$ cat config.mk
export PLATFORM = asap7
export DESIGN_NAME = tt_mux_top_flat
export DESIGN_NICKNAME = d
export VERILOG_FILES = /design/src/rtl/tt_mux_pkg.sv /design/src/rtl/tt_mux_if.sv /design/src/rtl/tt_mux_ctrl.sv /design/src/rtl/tt_mux_top.sv /design/src/flat_wrapper.sv
export SDC_FILE = /design/constraint.sdc
export NUM_CORES = 1
export LEC_CHECK = 0
export BUFFER_PORTS_ARGS = -buffer_cell BUFx2_ASAP7_75t_R
export CAP_MARGIN = 30
export CORE_MARGIN = 1
export CORE_UTILIZATION = 35
export CORNER = TC
export CTS_CLUSTER_SIZE = 12
export DETAILED_ROUTE_END_ITERATION = 6
export GPL_ROUTABILITY_DRIVEN = 0
export PLACE_DENSITY = 0.56
export SLEW_MARGIN = 25
export SYNTH_ARGS = -nofsm -noshare
export SYNTH_HDL_FRONTEND = slang
export SYNTH_HIERARCHICAL = 1
export SYNTH_MINIMUM_KEEP_SIZE = 0
export SYNTH_SLANG_ARGS = --single-unit
$ cat constraint.sdc
# times in ps, capacitances in fF
create_clock -name clk -period 215 [get_ports clk]
set_input_delay 32.25 -clock clk [delete_from_list [all_inputs] [get_ports clk]]
set_output_delay 32.25 -clock clk [all_outputs]
set_load 3 [all_outputs]
$ cat src/rtl/tt_mux_pkg.sv
// Shared constants and types for the multi-project mux: select sizing,
// pin-enable patterns and the per-slot output bundle.
package tt_mux_pkg;

  localparam int SEL_W       = 3;
  localparam int NUM_DESIGNS = 4;

  localparam logic [7:0] OE_NONE  = 8'h00;
  localparam logic [7:0] OE_ALL   = 8'hFF;
  localparam logic [7:0] OE_UPPER = 8'hF0;

  typedef struct packed {
    logic [7:0] uo;
    logic [7:0] uio_out;
    logic [7:0] uio_oe;
  } slot_io_t;

  localparam slot_io_t SLOT_IO_IDLE = '{uo: 8'h00, uio_out: 8'h00, uio_oe: OE_NONE};

  // A slot runs only while it is the selected one and the global enable is up.
  function automatic logic slot_run(input logic [SEL_W-1:0] sel,
                                    input logic [SEL_W-1:0] idx,
                                    input logic             ena);
    return ena && (sel == idx);
  endfunction

endpackage

$ cat src/rtl/tt_mux_if.sv
// Shared user pins plus the asynchronous control pins of the mux.
interface tt_mux_if;

  logic [7:0] ui_in;
  logic [7:0] uo_out;
  logic [7:0] uio_in;
  logic [7:0] uio_out;
  logic [7:0] uio_oe;
  logic       ctrl_sel_rst_n;
  logic       ctrl_sel_inc;
  logic       ctrl_ena;

  // Driver side (pad ring / test harness).
  modport master (
    output ui_in, uio_in, ctrl_sel_rst_n, ctrl_sel_inc, ctrl_ena,
    input  uo_out, uio_out, uio_oe
  );

  // Mux side.
  modport slave (
    input  ui_in, uio_in, ctrl_sel_rst_n, ctrl_sel_inc, ctrl_ena,
    output uo_out, uio_out, uio_oe
  );

endinterface

$ cat src/rtl/tt_mux_ctrl.sv
// Control front end: synchronizes the three async control pins, detects the
// rising edge of the increment strobe and maintains the design select counter.
module tt_mux_ctrl
  import tt_mux_pkg::*;
(
  input  logic             clk,
  input  logic             reset_n,
  input  logic             ctrl_sel_rst_n,
  input  logic             ctrl_sel_inc,
  input  logic             ctrl_ena,
  output logic [SEL_W-1:0] sel,
  output logic             ena_s
);

  logic             sel_rst_meta_r;
  logic             sel_rst_sync_r;
  logic             inc_meta_r;
  logic             inc_sync_r;
  logic             inc_prev_r;
  logic             ena_meta_r;
  logic             ena_sync_r;
  logic [SEL_W-1:0] sel_r;
  logic             inc_rise_s;

  // Two-flop synchronizers; the clear idles high, strobe and enable idle low.
  always_ff @(posedge clk or negedge reset_n) begin
    if (!reset_n) begin
      sel_rst_meta_r <= 1'b1;
      sel_rst_sync_r <= 1'b1;
      inc_meta_r     <= 1'b0;
      inc_sync_r     <= 1'b0;
      inc_prev_r     <= 1'b0;
      ena_meta_r     <= 1'b0;
      ena_sync_r     <= 1'b0;
    end else begin
      sel_rst_meta_r <= ctrl_sel_rst_n;
      sel_rst_sync_r <= sel_rst_meta_r;
      inc_meta_r     <= ctrl_sel_inc;
      inc_sync_r     <= inc_meta_r;
      inc_prev_r     <= inc_sync_r;
      ena_meta_r     <= ctrl_ena;
      ena_sync_r     <= ena_meta_r;
    end
  end

  // Edge detect on the synced strobe; inc_prev always advances, so an edge
  // that coincides with a clear is dropped rather than held for later.
  always_comb begin
    inc_rise_s = inc_sync_r & ~inc_prev_r;
  end

  // Select counter: level clear dominates, otherwise one step per strobe edge.
  always_ff @(posedge clk or negedge reset_n) begin
    if (!reset_n) begin
      sel_r <= SEL_W'(0);
    end else if (!sel_rst_sync_r) begin
      sel_r <= SEL_W'(0);
    end else if (inc_rise_s) begin
      sel_r <= sel_r + SEL_W'(1);
    end else begin
      sel_r <= sel_r;
    end
  end

  assign sel   = sel_r;
  assign ena_s = ena_sync_r;

endmodule

$ cat src/rtl/tt_mux_top.sv
// Multi-project mux top: hosts four tiny user designs, runs only the selected
// one (the rest sit in reset) and routes its outputs to the shared pins.
module tt_mux_top
  import tt_mux_pkg::*;
(
  input  logic     clk,
  input  logic     reset_n,
  tt_mux_if.slave  pins
);

  logic [SEL_W-1:0] sel_s;
  logic             ena_s;
  logic [3:0]       run_s;
  logic [7:0]       cnt_r;
  logic [7:0]       sum_r;
  slot_io_t         slot_io_s [NUM_DESIGNS];
  slot_io_t         out_s;

  tt_mux_ctrl u_ctrl (
    .clk            (clk),
    .reset_n        (reset_n),
    .ctrl_sel_rst_n (pins.ctrl_sel_rst_n),
    .ctrl_sel_inc   (pins.ctrl_sel_inc),
    .ctrl_ena       (pins.ctrl_ena),
    .sel            (sel_s),
    .ena_s          (ena_s)
  );

  // Per-slot run flags; a slot that is not running is held in reset.
  always_comb begin
    run_s[0] = slot_run(sel_s, SEL_W'(0), ena_s);
    run_s[1] = slot_run(sel_s, SEL_W'(1), ena_s);
    run_s[2] = slot_run(sel_s, SEL_W'(2), ena_s);
    run_s[3] = slot_run(sel_s, SEL_W'(3), ena_s);
  end

  // Slot 1 state: free-running 8-bit counter, restarts at zero on selection.
  always_ff @(posedge clk or negedge reset_n) begin
    if (!reset_n) begin
      cnt_r <= 8'h00;
    end else if (!run_s[1]) begin
      cnt_r <= 8'h00;
    end else begin
      cnt_r <= cnt_r + 8'h01;
    end
  end

  // Slot 2 state: registered sum of the two input buses, modulo 256.
  always_ff @(posedge clk or negedge reset_n) begin
    if (!reset_n) begin
      sum_r <= 8'h00;
    end else if (!run_s[2]) begin
      sum_r <= 8'h00;
    end else begin
      sum_r <= pins.ui_in + pins.uio_in;
    end
  end

  // Slot output bundles; slot 3 drives all of uio_out but enables only [7:4].
  always_comb begin
    slot_io_s[0] = '{uo: pins.ui_in,                uio_out: 8'h00,       uio_oe: OE_NONE};
    slot_io_s[1] = '{uo: cnt_r,                     uio_out: ~cnt_r,      uio_oe: OE_ALL};
    slot_io_s[2] = '{uo: sum_r,                     uio_out: 8'h00,       uio_oe: OE_NONE};
    slot_io_s[3] = '{uo: pins.ui_in ^ pins.uio_in,  uio_out: pins.ui_in,  uio_oe: OE_UPPER};
  end

  // Output mux; disabled or empty select values park every pin at zero.
  always_comb begin
    out_s = SLOT_IO_IDLE;
    if (!ena_s) begin
      out_s = SLOT_IO_IDLE;
    end else begin
      case (sel_s)
        SEL_W'(0): out_s = slot_io_s[0];
        SEL_W'(1): out_s = slot_io_s[1];
        SEL_W'(2): out_s = slot_io_s[2];
        SEL_W'(3): out_s = slot_io_s[3];
        default:   out_s = SLOT_IO_IDLE;
      endcase
    end
  end

  assign pins.uo_out  = out_s.uo;
  assign pins.uio_out = out_s.uio_out;
  assign pins.uio_oe  = out_s.uio_oe;

endmodule

$ cat src/flat_wrapper.sv
// flat-port wrapper written by rule: the top's interface ports become plain ports
module tt_mux_top_flat import tt_mux_pkg::*;
  (clk, reset_n, pins_ui_in, pins_uio_in, pins_ctrl_sel_rst_n, pins_ctrl_sel_inc, pins_ctrl_ena, pins_uo_out, pins_uio_out, pins_uio_oe);
  tt_mux_if pins_i ();
  input  logic clk;
  input  logic reset_n;
  input wire logic [$bits(pins_i.ui_in)-1:0] pins_ui_in;
  input wire logic [$bits(pins_i.uio_in)-1:0] pins_uio_in;
  input wire logic [$bits(pins_i.ctrl_sel_rst_n)-1:0] pins_ctrl_sel_rst_n;
  input wire logic [$bits(pins_i.ctrl_sel_inc)-1:0] pins_ctrl_sel_inc;
  input wire logic [$bits(pins_i.ctrl_ena)-1:0] pins_ctrl_ena;
  output wire logic [$bits(pins_i.uo_out)-1:0] pins_uo_out;
  output wire logic [$bits(pins_i.uio_out)-1:0] pins_uio_out;
  output wire logic [$bits(pins_i.uio_oe)-1:0] pins_uio_oe;
  assign pins_i.ui_in = pins_ui_in;
  assign pins_i.uio_in = pins_uio_in;
  assign pins_i.ctrl_sel_rst_n = pins_ctrl_sel_rst_n;
  assign pins_i.ctrl_sel_inc = pins_ctrl_sel_inc;
  assign pins_i.ctrl_ena = pins_ctrl_ena;
  assign pins_uo_out = pins_i.uo_out;
  assign pins_uio_out = pins_i.uio_out;
  assign pins_uio_oe = pins_i.uio_oe;
  tt_mux_top u_core (.clk(clk), .reset_n(reset_n), .pins(pins_i));
endmodule
=== Yosys cells after proc, flatten, opt, wreduce, memory -nomap -nowiden ===
Cells that the tools add are included.

* Register bits: 26
* Bits of input ports: 21
* Output and inout port bits: 24
* Logic and storage cells: 30

* $add $sub $neg: 3
* Equal/unequal tests: 4
* Multiplexer cells: 6
* Bitwise gates (word level): 4
* Reductions and logical operators: 3

{| class="wikitable"
|+ Operators with widths
! kind !! count
|-
| 24-bit case mux with 4 select lines || 1
|-
| 24-bit 2-to-1 mux || 1
|-
| 8-bit 2-to-1 mux || 2
|-
| 8-bit by 1-bit adder with 8-bit output (second input constant) || 1
|-
| 8-bit adder || 1
|-
| 8-bit NOT || 1
|-
| 8-bit XOR || 1
|-
| 3-bit by 2-bit == test with 1-bit output (second input constant) || 2
|-
| 3-bit 2-to-1 mux || 2
|-
| 3-bit by 1-bit adder with 3-bit output (second input constant) || 1
|-
| 3-bit by 1-bit == test with 1-bit output (second input constant) || 1
|-
| 3-bit logical NOT || 1
|-
| 1-bit logical AND || 2
|-
| 2-bit by 1-bit inequality test with 1-bit output (second input constant) || 1
|-
| 1-bit AND || 1
|-
| 1-bit NOT || 1
|}

=== Depth between registers and ports, before layout ===
Gate-level depths: netlist (run 1).

* Depth in word-level cells: 4
* Gate-level depth with buffers: 7
* Gate-level depth less buffers: 7

=== Modules after synthesis ===
Netlist (run 1), hierarchy kept.

{| class="wikitable"
|+ Modules (own cells, without submodules)
! module !! instances !! cells each !! area each (µm²) !! sequential area each (µm²)
|-
| tt_mux_top || 1 || 168 || 21.331 || 6.065
|-
| tt_mux_ctrl || 1 || 30 || 5.468 || 3.791
|}

=== Worst setup path after synthesis (run 1) ===
Ideal clock, no wire load.

* Path kind: register to output
* Start: register u_core.u_ctrl.sel_r[1], in the netlist u_core/u_ctrl/sel[1]
* End: output port pins_uo_out[1]
* Data arrival time: 214.5 ps
* Required time: 182.8 ps
* Path slack: -31.7 ps
* Stages on the path, launching flop included: 7
* Path buffers: 1
* Path through: DFFASRHQNx1 INVx2 INVx1 BUFx2 OR3x1 OAI22x1 OA21x2

* Word-level cells in the longest chain between the ends: 3
* Elaborated cells between the ends (all ways): 6
* Those cells by class: eq/ne: 3; mux: 2; reduce/logical: 1

{| class="wikitable"
|+ Ends and longest elaborated chain
! item !! line !! text
|-
| from (decl) || tt_mux_ctrl.sv:22 || <nowiki>logic [SEL_W-1:0] sel_r;</nowiki>
|-
| from (signal assigned) || tt_mux_ctrl.sv:59 || <nowiki>sel_r <= sel_r + SEL_W'(1);</nowiki>
|-
| from (signal assigned) || tt_mux_ctrl.sv:61 || <nowiki>sel_r <= sel_r;</nowiki>
|-
| 3-bit by 2-bit == test with 1-bit output, or another cell as far along || - ||
|-
| 24-bit case mux with 4 select lines * || tt_mux_top.sv:73 || <nowiki>case (sel_s)</nowiki>
|-
| 24-bit 2-to-1 mux * || tt_mux_top.sv:70 || <nowiki>if (!ena_s) begin</nowiki>
|-
| to (decl) || flat_wrapper.sv:12 || <nowiki>output wire logic [$bits(pins_i.uo_out)-1:0] pins_uo_out;</nowiki>
|}

Every way passes the cells marked *; elsewhere a longest branch is shown, timed or not.

=== Worst setup path in the final report (run 1) ===
* Start: register u_core.u_ctrl.sel_r[1], in the netlist u_core/u_ctrl/sel[1]
* End: output port pins_uo_out[0]

The elaborated chain is that of the path after synthesis.

==> out/qor.txt, run 1 <==
status: finished, violations left
Critical Path Fanout Max: 8
drt via density: 5.665
CTS Buf Count: 3
share of cells above drive strength 1: 55.78%
Worst-Margin Slew: 59.88 ps
All-Layer GR Usage: 6.327%
largest area contributor in the netlist: DFFASRHQNx1
final setup fails: 31
slowest stage delay, CP: 73 ps
Wirelength per Cell: 1.526 microns
Top cell by count, worst path: BUFx6f
DIE AREA: 115.6 sq um
maximum clock frequency: 3.223 GHz
pin count of the biggest net entering global routing: 15
initial detailed-routing violation count: 48
failing checks: negative setup slack
Inserted Diodes: 0
worst clock skew: 5.116 ps
grt total ovfl: 0
min Tclk post-route: 310.2 ps
worst path cell trace: INVx2 > INVx3 > OR3x1 > BUFx6f > NOR2x1 > AO21x1 > OA21x2 > BUFx6f
global-route wire length before repair: 935 microns
vias in the first global route: 2108
core box area: 75.12 sq um
# IOs: 45
RSZ-0062 raised after global routing: yes
IO Port Bufs: 44
slowest library cell on the worst path: DFFASRHQNx1
Post-synth ARST share: 100.0%
Hold Vio Cnt, Final: 0
CTS tree: built
Final period util: 144.3%
DP Area: 35.09 sq um
Max Cap Viol: 0
share of the synthesized area in the top cell type: 36.78%
die width: 10.75 microns
WP data arrival: 278 ps
syn_area_per_cell: 0.1353 sq um
top post-synthesis cells by area: DFFASRHQNx1, AND2x2, AO21x1
Area Overhead vs Synth: 40.42%
Inst Count DP: 349
peak supply drop: 2.281 mV
initial core utilization: 35.68%
Clock transition at path regs: 45 ps
fin worst setup slack: -95.23 ps
Residual DRC: 0
Top FF cell, synth: DFFASRHQNx1
Design Area, Final: 37.63 sq um
final slew viol count: 0
Chip Height: 10.75 microns
CP Data Required Time: 183 ps
hold_ws: 4.316 ps
Mapped Area: 26.80 sq um
source of the worst register-to-register timing path: u_core/u_ctrl/sel[2]
yosys warns: 34
worst skew pair latency: 51 ps
Sum Neg Setup Slack: -2040 ps
Power Dens Cells: 7375 nW/um^2
worst setup path start: u_core/u_ctrl/sel[1]
#FFs+latches synth: 26
Max Buffers Root-to-Sink: 2
clk sink count: 26
CTS root buffer: BUFx2
Total Routed Length: 560 microns
critical path capture point type: output port
final std cells w/o fill: 367
Netlist cell types: 33
Hold Crit Class: input port to async pin
post-synthesis sequential area ratio: 36.78%
crit start category: register
Routed Antenna Nets: 0
Slew HR: 81.29%
Setup Slack @ Placement: -35.98 ps
Leakage: 33.53 nW
DRT Pass-1 Iters: 3
H-tree Lvls: 1
Post-DP HPWL: 461.1 microns
fin nets: 326
num rows: 32
Setup CP Type: register to output port
Vias: 2079
Synth Instances: 198
routing by layer:
layer | track usage (%) | up-vias | wire length, microns
M1 | - | 853 | -
M5 | 2.385 | 0 | 25
M3 | 12.52 | 80 | 271
M2 | 14.62 | 1121 | 222
M7 | 0 | - | 0
M6 | 0 | 0 | 0
M4 | 1.399 | 25 | 41
what timing repair did:
action | in CTS | in global routing
gates cloned | 0 | 0
hold buffers | 8 | 0
pin swaps | 5 | 0
resized for setup | 33 | 3
setup buffers | 6 | 0
endpoints found under the setup margin | 37 | 32
hold endpoints to repair | 15 | 0
layout make-up:
cell class                 count  area (sq um)
clock buffer                   4        0.3937
fill                         457         37.49
inverter                      22         1.094
multi-input combinational    136         15.28
sequential                    26         9.856
tap                           64         1.866
tie                           26         1.137
timing repair buffer          89         8.004
worst paths after layout:
kind                                           endpoint  slack (ps)  cells after the start
min                            u_core/u_ctrl/inc_prev_r           4                      3
min reg2reg                    u_core/u_ctrl/inc_sync_r          44                      1
min in group clk               u_core/u_ctrl/inc_meta_r           7                      3
max reg2reg                             u_core/cnt_r[5]         -31                      7
max                                      pins_uo_out[0]         -95                      8
max in group asynchronous  u_core/u_ctrl/sel_rst_meta_r         164                      3
synthesized netlist by cell type, types with 2 or more instances:
cell type,count
AND2x2,26
DFFASRHQNx1,26
INVx1,18
AO21x1,17
AND3x1,13
BUFx2,12
OA21x2,10
XNOR2x2,9
OR2x2,6
AO22x1,5
AO32x1,5
OAI22x1,5
OR3x1,5
XOR2x2,5
INVx2,4
MAJx2,4
NOR2x1,4
AND4x1,3
AO221x1,3
NAND2x1,2
NOR3x1,2
OAI21x1,2
TIEHIx1,2
cells in the final DEF, fill, tap and decap left out, drive strengths merged, types with 2 or more instances in the layout:
cell	synthesis	routed
BUF	12	93
AND2	27	27
DFFASRHQN	26	26
TIEHI	2	26
INV	22	22
AO21	17	17
AND3	13	13
OA21	10	10
XNOR2	10	10
OR2	6	6
XOR2	5	5
AO22	5	5
AO32	5	5
OAI22	5	5
OR3	5	5
NOR2	4	4
MAJ	4	4
AO221	3	3
AND4	3	3
NAND2	2	2
OAI21	2	2
NOR3	2	2
worst max-delay path, delay by kind of cell, from the launching register on:
family,cells,cell delay (ps)
AOI/OAI and AO/OA,2,38
buffers and inverters,4,70
and+or+nand+nor,2,43
DFF,1,73
kinds of logic after synthesis:
| group | Yosys count | synth area share [%] |
|---|---|---|
| and+or+nand+nor | 65 | 22.63 |
| AOI/OAI and AO/OA | 51 | 21.44 |
| buffers and inverters | 34 | 7.073 |
| DFF | 26 | 36.78 |
| xor gates and xnor gates | 15 | 9.032 |
| adders and majority gates | 5 | 2.720 |
| other | 2 | 0.3264 |
power by group:
part / leakage, nW / internal, mW / total [mW] / switching, mW
logic: 29.1 / 0.0608 / 0.112 / 0.0510
clock network: 0.443 / 0.0301 / 0.0732 / 0.0430
registers: 3.95 / 0.0903 / 0.0925 / 0.00221
per-stage QoR:
step                utilization, %  power, mW
floorplan                        -     0.1626
global route                 50.10     0.2895
finish                       50.10     0.2775
global placement             46.72     0.1969
CTS                          49.86     0.2793
detailed placement           46.72     0.1976
flip-flops by register name, summed over array words and instances, names as in the netlist:
name / cells
u_core/u_ctrl/ena_meta_r: 1
u_core/u_ctrl/sel_rst_sync_r: 1
u_core/u_ctrl/sel: 3
u_core/u_ctrl/sel_rst_meta_r: 1
u_core/u_ctrl/ena_s: 1
u_core/u_ctrl/inc_meta_r: 1
u_core/u_ctrl/inc_prev_r: 1
u_core/sum_r: 8
u_core/cnt_r: 8
u_core/u_ctrl/inc_sync_r: 1
(Power assumes the default switching activity.)
==> run 2, diff against run 1 <==
- SKIP_LAST_GASP: unset -> 1
==> run 2 against run 1 <==
  * The flow still finishes with violations (negative setup slack)
  * Die area is the same
  * Sequential share of layout area rose by 0.17 points
  * Maximum frequency is 0.28% higher
  * Clock skew is 0.21 ps lower
  * First-iteration DRC count fell by 21%
  * Global-route usage is essentially flat
  * Combinational power barely moved
  * Routed wire length decreased by 0.18%
  * Setup slack gained 0.88 ps
  * Flip-flop and latch count is the same
  * Via count is 0.96% higher
  * Design area down 0.66%
  * Critical path type unchanged
==> out/qor.txt, run 2 (same netlist as run 1, synthesis figures left out) <==
status: finished, violations left
failing checks: negative setup slack
DIE AREA: 115.6 sq um (unchanged)
maximum clock frequency: 3.233 GHz (+0.28%)
CP Data Required Time: 183 ps (about the same)
FF-to-FF setup slack: -31 ps (about the same)
core box area: 75.12 sq um (unchanged)
# IOs: 45 (unchanged)
clk sink count: 26 (unchanged)
CTS tree: built
Total Power: 0.2765 mW (-0.39%)
CTS root buffer: BUFx2
final slew viol count: 0 (unchanged)
H-tree Lvls: 1 (unchanged)
Inserted Diodes: 0 (unchanged)
Setup CP Type: register to output port
IO Port Bufs: 44 (unchanged)
Logic pwr share: 40.0% (-0.3 points)
global-route wire length before repair: 936 microns (+0.11%)
RSZ-0062 raised after global routing: yes
Clk pwr share: 26.6% (+0.2 points)
Critical Path Fanout Max: 8 (unchanged)
Max Cap Viol: 0 (unchanged)
peak supply drop: 2.291 mV (+0.45%)
Top cell by count, worst path: BUFx6f
sw frac: 34.86% (+0.17 points)
CTS Buf Count: 3 (unchanged)
Worst-Margin Slew: 59.61 ps (-0.2766 ps)
Flop pwr share: 33.5% (+0.2 points)
Routed Antenna Nets: 0 (unchanged)
final core occ: 49.77% (-0.33 points)
Vias: 2099 (+0.96%)
initial core utilization: 35.68% (unchanged)
Slew HR: 81.37% (+0.086 points)
Post-DP HPWL: 461.1 microns (unchanged)
Hold Crit Class: input port to async pin
crit start category: register
Chip Height: 10.75 microns (unchanged)
most common cell after layout, fill and taps aside: BUFx2
Wirelength per Cell: 1.523 microns (-0.18%)
worst skew pair latency: 51 ps (about the same)
Total Routed Length: 559 microns (-0.18%)
num rows: 32 (unchanged)
commonest non-fill, non-tap cells in the layout: BUFx2, BUFx3, DFFASRHQNx1, TIEHIx1, AND2x2
worst path cell trace: INVx2 > INVx3 > OR3x1 > BUFx6f > NOR2x1 > AO21x1 > OA21x2 > BUFx6f
Area Overhead vs Synth: 39.50%
fin nets: 326 (unchanged)
Final period util: 143.9% (-0.41 points)
Max Buffers Root-to-Sink: 2 (unchanged)
drt via density: 5.719 (+0.96%)
Design Area, Final: 37.38 sq um (-0.66%)
WP data arrival: 277 ps (about the same)
All-Layer GR Usage: 6.333% (about the same)
DP Area: 35.09 sq um (unchanged)
share of cells above drive strength 1: 55.78% (unchanged)
grt total ovfl: 0 (unchanged)
min Tclk post-route: 309.4 ps (-0.8796 ps)
initial detailed-routing violation count: 38 (-21%)
DRT Pass-1 Iters: 2 (-1)
slowest library cell on the worst path: DFFASRHQNx1
cell-internal power: 0.1801 mW (-0.65%)
slowest stage delay, CP: 73 ps (about the same)
vias in the first global route: 2108 (unchanged)
final setup fails: 31 (unchanged)
Power Dens Cells: 7396 nW/um^2 (+0.28%)
worst clock skew: 4.902 ps (-0.2140 ps)
die width: 10.75 microns (unchanged)
Hold Vio Cnt, Final: 0 (unchanged)
fin worst setup slack: -94.35 ps (+0.8796 ps)
Residual DRC: 0 (unchanged)
pin count of the biggest net entering global routing: 15 (unchanged)
switching power: 0.09637 mW (+0.11%)
Clock transition at path regs: 45 ps (about the same)
critical path capture point type: output port
Leakage: 32.77 nW (-2.3%)
-- run 2: changes by cell type in the layout (fill, tap and decap cells not counted) --
cell    change
BUFx6f      -3
BUFx2       +5
BUFx3       -2
-- run 2: layer usage --
metal	global-route usage, %	up-vias	wire length, microns
M4	1.435	25	41
M6	0	0	0
M2	14.62	1132	222
M3	12.54	89	271
M1	-	853	-
M5	2.348	0	24
M7	0	-	0
-- run 2: critical path: cells and delay by family (launching register included) --
family | cells | cell delay, ps
AO/OA/AOI/OAI | 2 | 38
buffers and inverters | 4 | 70
AND/OR/NAND/NOR | 2 | 42
flip-flops | 1 | 73
-- run 2: area by class of cell --
class	instances	area [sq um]
Multi-Input combinational cell	136	15.28
Sequential cell	26	9.856
Tie cell	26	1.137
Clock buffer	4	0.3937
Inverter	22	1.094
Timing Repair Buffer	89	7.757
Tap cell	64	1.866
Fill cell	455	37.73
-- run 2: final timing paths --
path / start / endpoint / depth (start not counted)
max in group asynchronous: reset_n / u_core/u_ctrl/sel_rst_meta_r / 3
hold / removal: reset_n / u_core/u_ctrl/inc_prev_r / 3
setup / recovery: u_core/u_ctrl/sel[1] / pins_uo_out[0] / 8
min in group clk: pins_ctrl_sel_inc / u_core/u_ctrl/inc_meta_r / 3
hold reg to reg: u_core/u_ctrl/inc_meta_r / u_core/u_ctrl/inc_sync_r / 1
setup reg to reg: u_core/u_ctrl/sel[2] / u_core/cnt_r[5] / 7
-- run 2: stage by stage --
stage | TNS, ps | instances | worst slack (ps) | hold WS [ps]
after floorplan | -179.2 | 222 | -29.01 | 5.582
after global routing | -2360 | 367 | -107.2 | 2.382
after detailed placement | -712.4 | 349 | -35.98 | 37.74
after global placement | -713.2 | 349 | -34.72 | 37.70
final | -2049 | 367 | -94.35 | 4.250
after CTS | -2109 | 367 | -95.86 | 3.073
-- run 2: power groups by stage --
stage | Sequential, mW | Clock, mW | Combinational (mW)
global route | 0.0927 | 0.0794 | 0.116
finish | 0.0925 | 0.0735 | 0.110
floorplan | 0.0962 | 0 | 0.0664
CTS | 0.0925 | 0.0751 | 0.111
detailed placement | 0.0959 | 0 | 0.102
global placement | 0.0959 | 0 | 0.101
-- run 2: repair_timing --
action | in CTS | in global routing
endpoints found under the hold margin | 15 | 0
hold buffers | 8 | 0
resized for setup | 27 | 1
setup buffers | 6 | 0
pin swaps | 5 | 0
setup endpoints to repair | 37 | 32
==> run 3, diff against run 2 <==
--- a/config.mk
+++ b/config.mk
@@ -7,2 +7,3 @@
 export LEC_CHECK = 0
+export ABC_AREA = 1
 export BUFFER_PORTS_ARGS = -buffer_cell BUFx2_ASAP7_75t_R
@@ -15,3 +16,3 @@
 export GPL_ROUTABILITY_DRIVEN = 0
-export PLACE_DENSITY = 0.56
+export PLACE_DENSITY = 0.55
 export SKIP_LAST_GASP = 1
--- a/constraint.sdc
+++ b/constraint.sdc
@@ -4,2 +4,2 @@
 set_output_delay 32.25 -clock clk [all_outputs]
-set_load 3 [all_outputs]
+set_load 1 [all_outputs]
==> run 3 against run 2 <==
  * The run still ends with negative setup slack unresolved
  * Cell count up 9.0%
  * Clock power is 14% lower
  * Sequential power hardly changed
  * Count of clock-buffer cells in the layout down 1
  * First-iteration DRC count shrank 24%
  * Combinational power increased by 13%
  * Design area is 7.2% higher
  * Flip-flop and latch count is the same
  * Power grew 1.4%
  * Via count grew 8.7%
  * Critical path depth fell by 1
  * Area after synthesis rose by 7.0%
  * Critical path type unchanged
  * Critical endpoint is now pins_uo_out[4]
  * Largest cell class unchanged
  * Largest power group unchanged
==> out/qor.txt, run 3 <==
share of cells above drive strength 1: 50.00% (-5.8 points)
Wirelength per Cell: 1.558 microns (+2.3%)
drt via density: 5.703 (-0.29%)
top post-synthesis cells by count: INVx1, DFFASRHQNx1, NOR2x1
slowest stage delay, CP: 74 ps (about the same)
most common cell after layout, fill and taps aside: BUFx3
failing checks: negative setup slack
Max Buffers Root-to-Sink: 2 (unchanged)
Post-DP HPWL: 512.5 microns (+11%)
Top FF cell, synth: DFFASRHQNx1
die width: 11.05 microns (+2.8%)
Vias: 2281 (+8.7%)
CTS Buf Count: 3 (unchanged)
top post-synthesis cells by area: DFFASRHQNx1, AOI21x1, NOR2x1
Worst R2R End: u_core/cnt_r[3]
Clock transition at path regs: 49 ps (+4 ps)
worst skew pair latency: 52 ps (about the same)
initial core utilization: 35.67% (about the same)
Leakage: 32.36 nW (-1.2%)
grt total ovfl: 0 (unchanged)
Slew HR: 79.36% (-2.0 points)
Synth Instances: 218 (+10%)
DRT Pass-1 Iters: 4 (+2)
global-route wire length before repair: 1016 microns (+8.5%)
#FFs+latches synth: 26 (unchanged)
critical path capture point type: output port
Hold Vio Cnt, Final: 0 (unchanged)
Critical Path Fanout Max: 6 (-2)
fin nets: 357 (+9.5%)
status: finished, violations left
worst clock skew: 5.816 ps (+0.9141 ps)
WP data arrival: 276 ps (about the same)
Worst Hold End: u_core/u_ctrl/sel_rst_meta_r
initial detailed-routing violation count: 29 (-24%)
num rows: 33 (+3.1%)
Hold Crit Class: input port to register
area of the multi-input gates: 16.71 sq um (+9.4%)
core box area: 80.35 sq um (+7.0%)
Design Area, Final: 40.07 sq um (+7.2%)
slowest library cell on the worst path: DFFASRHQNx1
Worst-Margin Slew: 66.05 ps (+6.440 ps)
Netlist cell types: 30 (-9.1%)
top-count cell post-synth: INVx1
# IOs: 45 (unchanged)
largest area contributor in the netlist: DFFASRHQNx1
crit start category: register
share of the synthesized area in the top cell type: 34.38% (-2.4 points)
peak supply drop: 2.988 mV (+30%)
fin worst setup slack: -93.33 ps (+1.023 ps)
Routed Antenna Nets: 0 (unchanged)
FF-to-FF setup slack: -32 ps (about the same)
CP Data Required Time: 183 ps (about the same)
worst hold start: pins_ctrl_sel_rst_n
R2R cell count: 8 (+1)
final core occ: 49.86% (+0.097 points)
Setup CP Type: register to output port
Total Routed Length: 623 microns (+11%)
vias in the first global route: 2193 (+4.0%)
Max Cap Viol: 0 (unchanged)
WHS Path Cells: 3
Residual DRC: 0 (unchanged)
Chip Height: 11.05 microns (+2.8%)
All-Layer GR Usage: 6.398% (+0.064 points)
source of the worst register-to-register timing path: u_core/u_ctrl/sel[2]
DP Area: 38.29 sq um (+9.1%)
Post-synth ARST share: 100.0% (unchanged)
final setup fails: 39 (+26%)
Mapped Area: 28.66 sq um (+7.0%)
maximum clock frequency: 3.243 GHz (+0.33%)
Inserted Diodes: 0 (unchanged)
pin count of the biggest net entering global routing: 16 (+1)
Power Dens Cells: 6997 nW/um^2 (-5.4%)
yosys warns: 34 (unchanged)
IO Port Bufs: 44 (unchanged)
syn_area_per_cell: 0.1315 sq um (-2.8%)
post-synthesis sequential area ratio: 34.38% (-2.4 points)
Final period util: 143.4% (-0.48 points)
RSZ-0062 raised after global routing: yes
# fillers: 470 (+3.3%)
DIE AREA: 122.1 sq um (+5.6%)
Area Overhead vs Synth: 39.78%
min Tclk post-route: 308.3 ps (-1.023 ps)
worst path cell trace: INVx2 > NOR2x2 > NAND2x2 > INVx3 > AO22x1 > OA21x2 > BUFx3
commonest non-fill, non-tap cells in the layout: BUFx3, BUFx2, INVx1
CTS root buffer: BUFx2
CTS tree: built
final slew viol count: 0 (unchanged)
FF+latch area: 9.856 sq um (unchanged)
H-tree Lvls: 1 (unchanged)
clk sink count: 26 (unchanged)
==> run 3: changes by cell type after synthesis, sizes merged, moves of 11 or more <==
cell   before  now
NOR2        4   27
AND2       27   11
AO21       17    6
INV        22   40
AOI21       1   14
NAND2       2   20
==> run 3: critical path: cells and delay by family (launching register included) <==
kind	cells	cell delay (ps)
compound gates	2	53
buf+inv	3	56
flops	1	74
simple gates	2	41
==> run 3: final cells by class <==
class	instances	area share, %
multi-input combinational	142	41.70
sequential	26	24.60
timing repair buffer	96	20.31
inverter	40	5.022
tap	66	4.803
tie	26	2.838
clock buffer	3	0.5459
clock inverter	1	0.1820
==> run 3: timing repair <==
item                                    in CTS  in global routing
endpoints found under the setup margin      37                 39
hold buffers                                 8                  2
pin swaps                                    0                  6
setup buffers                                3                  1
resized for setup                           15                  9
endpoints found under the hold margin       16                  4
gates cloned                                 1                  1
==> run 3: kinds of logic after synthesis <==
group,count (synthesis),synth area share (%)
AO/OA/AOI/OAI,59,24.26
XOR/XNOR,13,7.325
adder cells (fa/ha/maj),1,0.7121
buffers and inverters,49,8.850
flip-flops,26,34.38
other,2,0.3052
AND/OR/NAND/NOR,68,24.16
==> run 3: per-layer routing <==
layer,routed length [microns],global-route usage [%]
M7,0,0
M6,0,0
M3,314,13.45
M2,254,14.66
M4,38,1.708
M5,16,1.160
==> run 3: how the worst max path moves through the flow <==
stage                    startpoint         endpoint  slack [ps]
6_report       u_core/u_ctrl/sel[1]   pins_uo_out[4]         -93
5_1_grt        u_core/u_ctrl/sel[1]   pins_uo_out[1]        -103
4_1_cts        u_core/u_ctrl/sel[1]  pins_uio_out[0]         -98
3_5_place_dp   u_core/u_ctrl/sel[2]   pins_uo_out[2]         -33
3_3_place_gp   u_core/u_ctrl/sel[2]   pins_uo_out[2]         -31
2_1_floorplan  u_core/u_ctrl/sel[0]   pins_uo_out[2]         -21
==> run 3: report_power, final <==
part / switching [mW] / internal (mW)
sequential: 0.00205 / 0.0907
clock: 0.0466 / 0.0166
combinational: 0.0656 / 0.0586
==> run 3: stage by stage <==
stage	hold WS, ps	power [mW]	setup WS (ps)	setup TNS (ps)	instances
after floorplan	5.582	0.1710	-21.04	-350.4	242
after global placement	37.79	0.2134	-30.89	-547.5	382
after detailed placement	37.72	0.2135	-32.89	-600.0	382
after CTS	0.09674	0.2820	-97.87	-2228	398
after global routing	0.06484	0.2916	-103.2	-2552	400
final	3.290	0.2803	-93.33	-2222	400
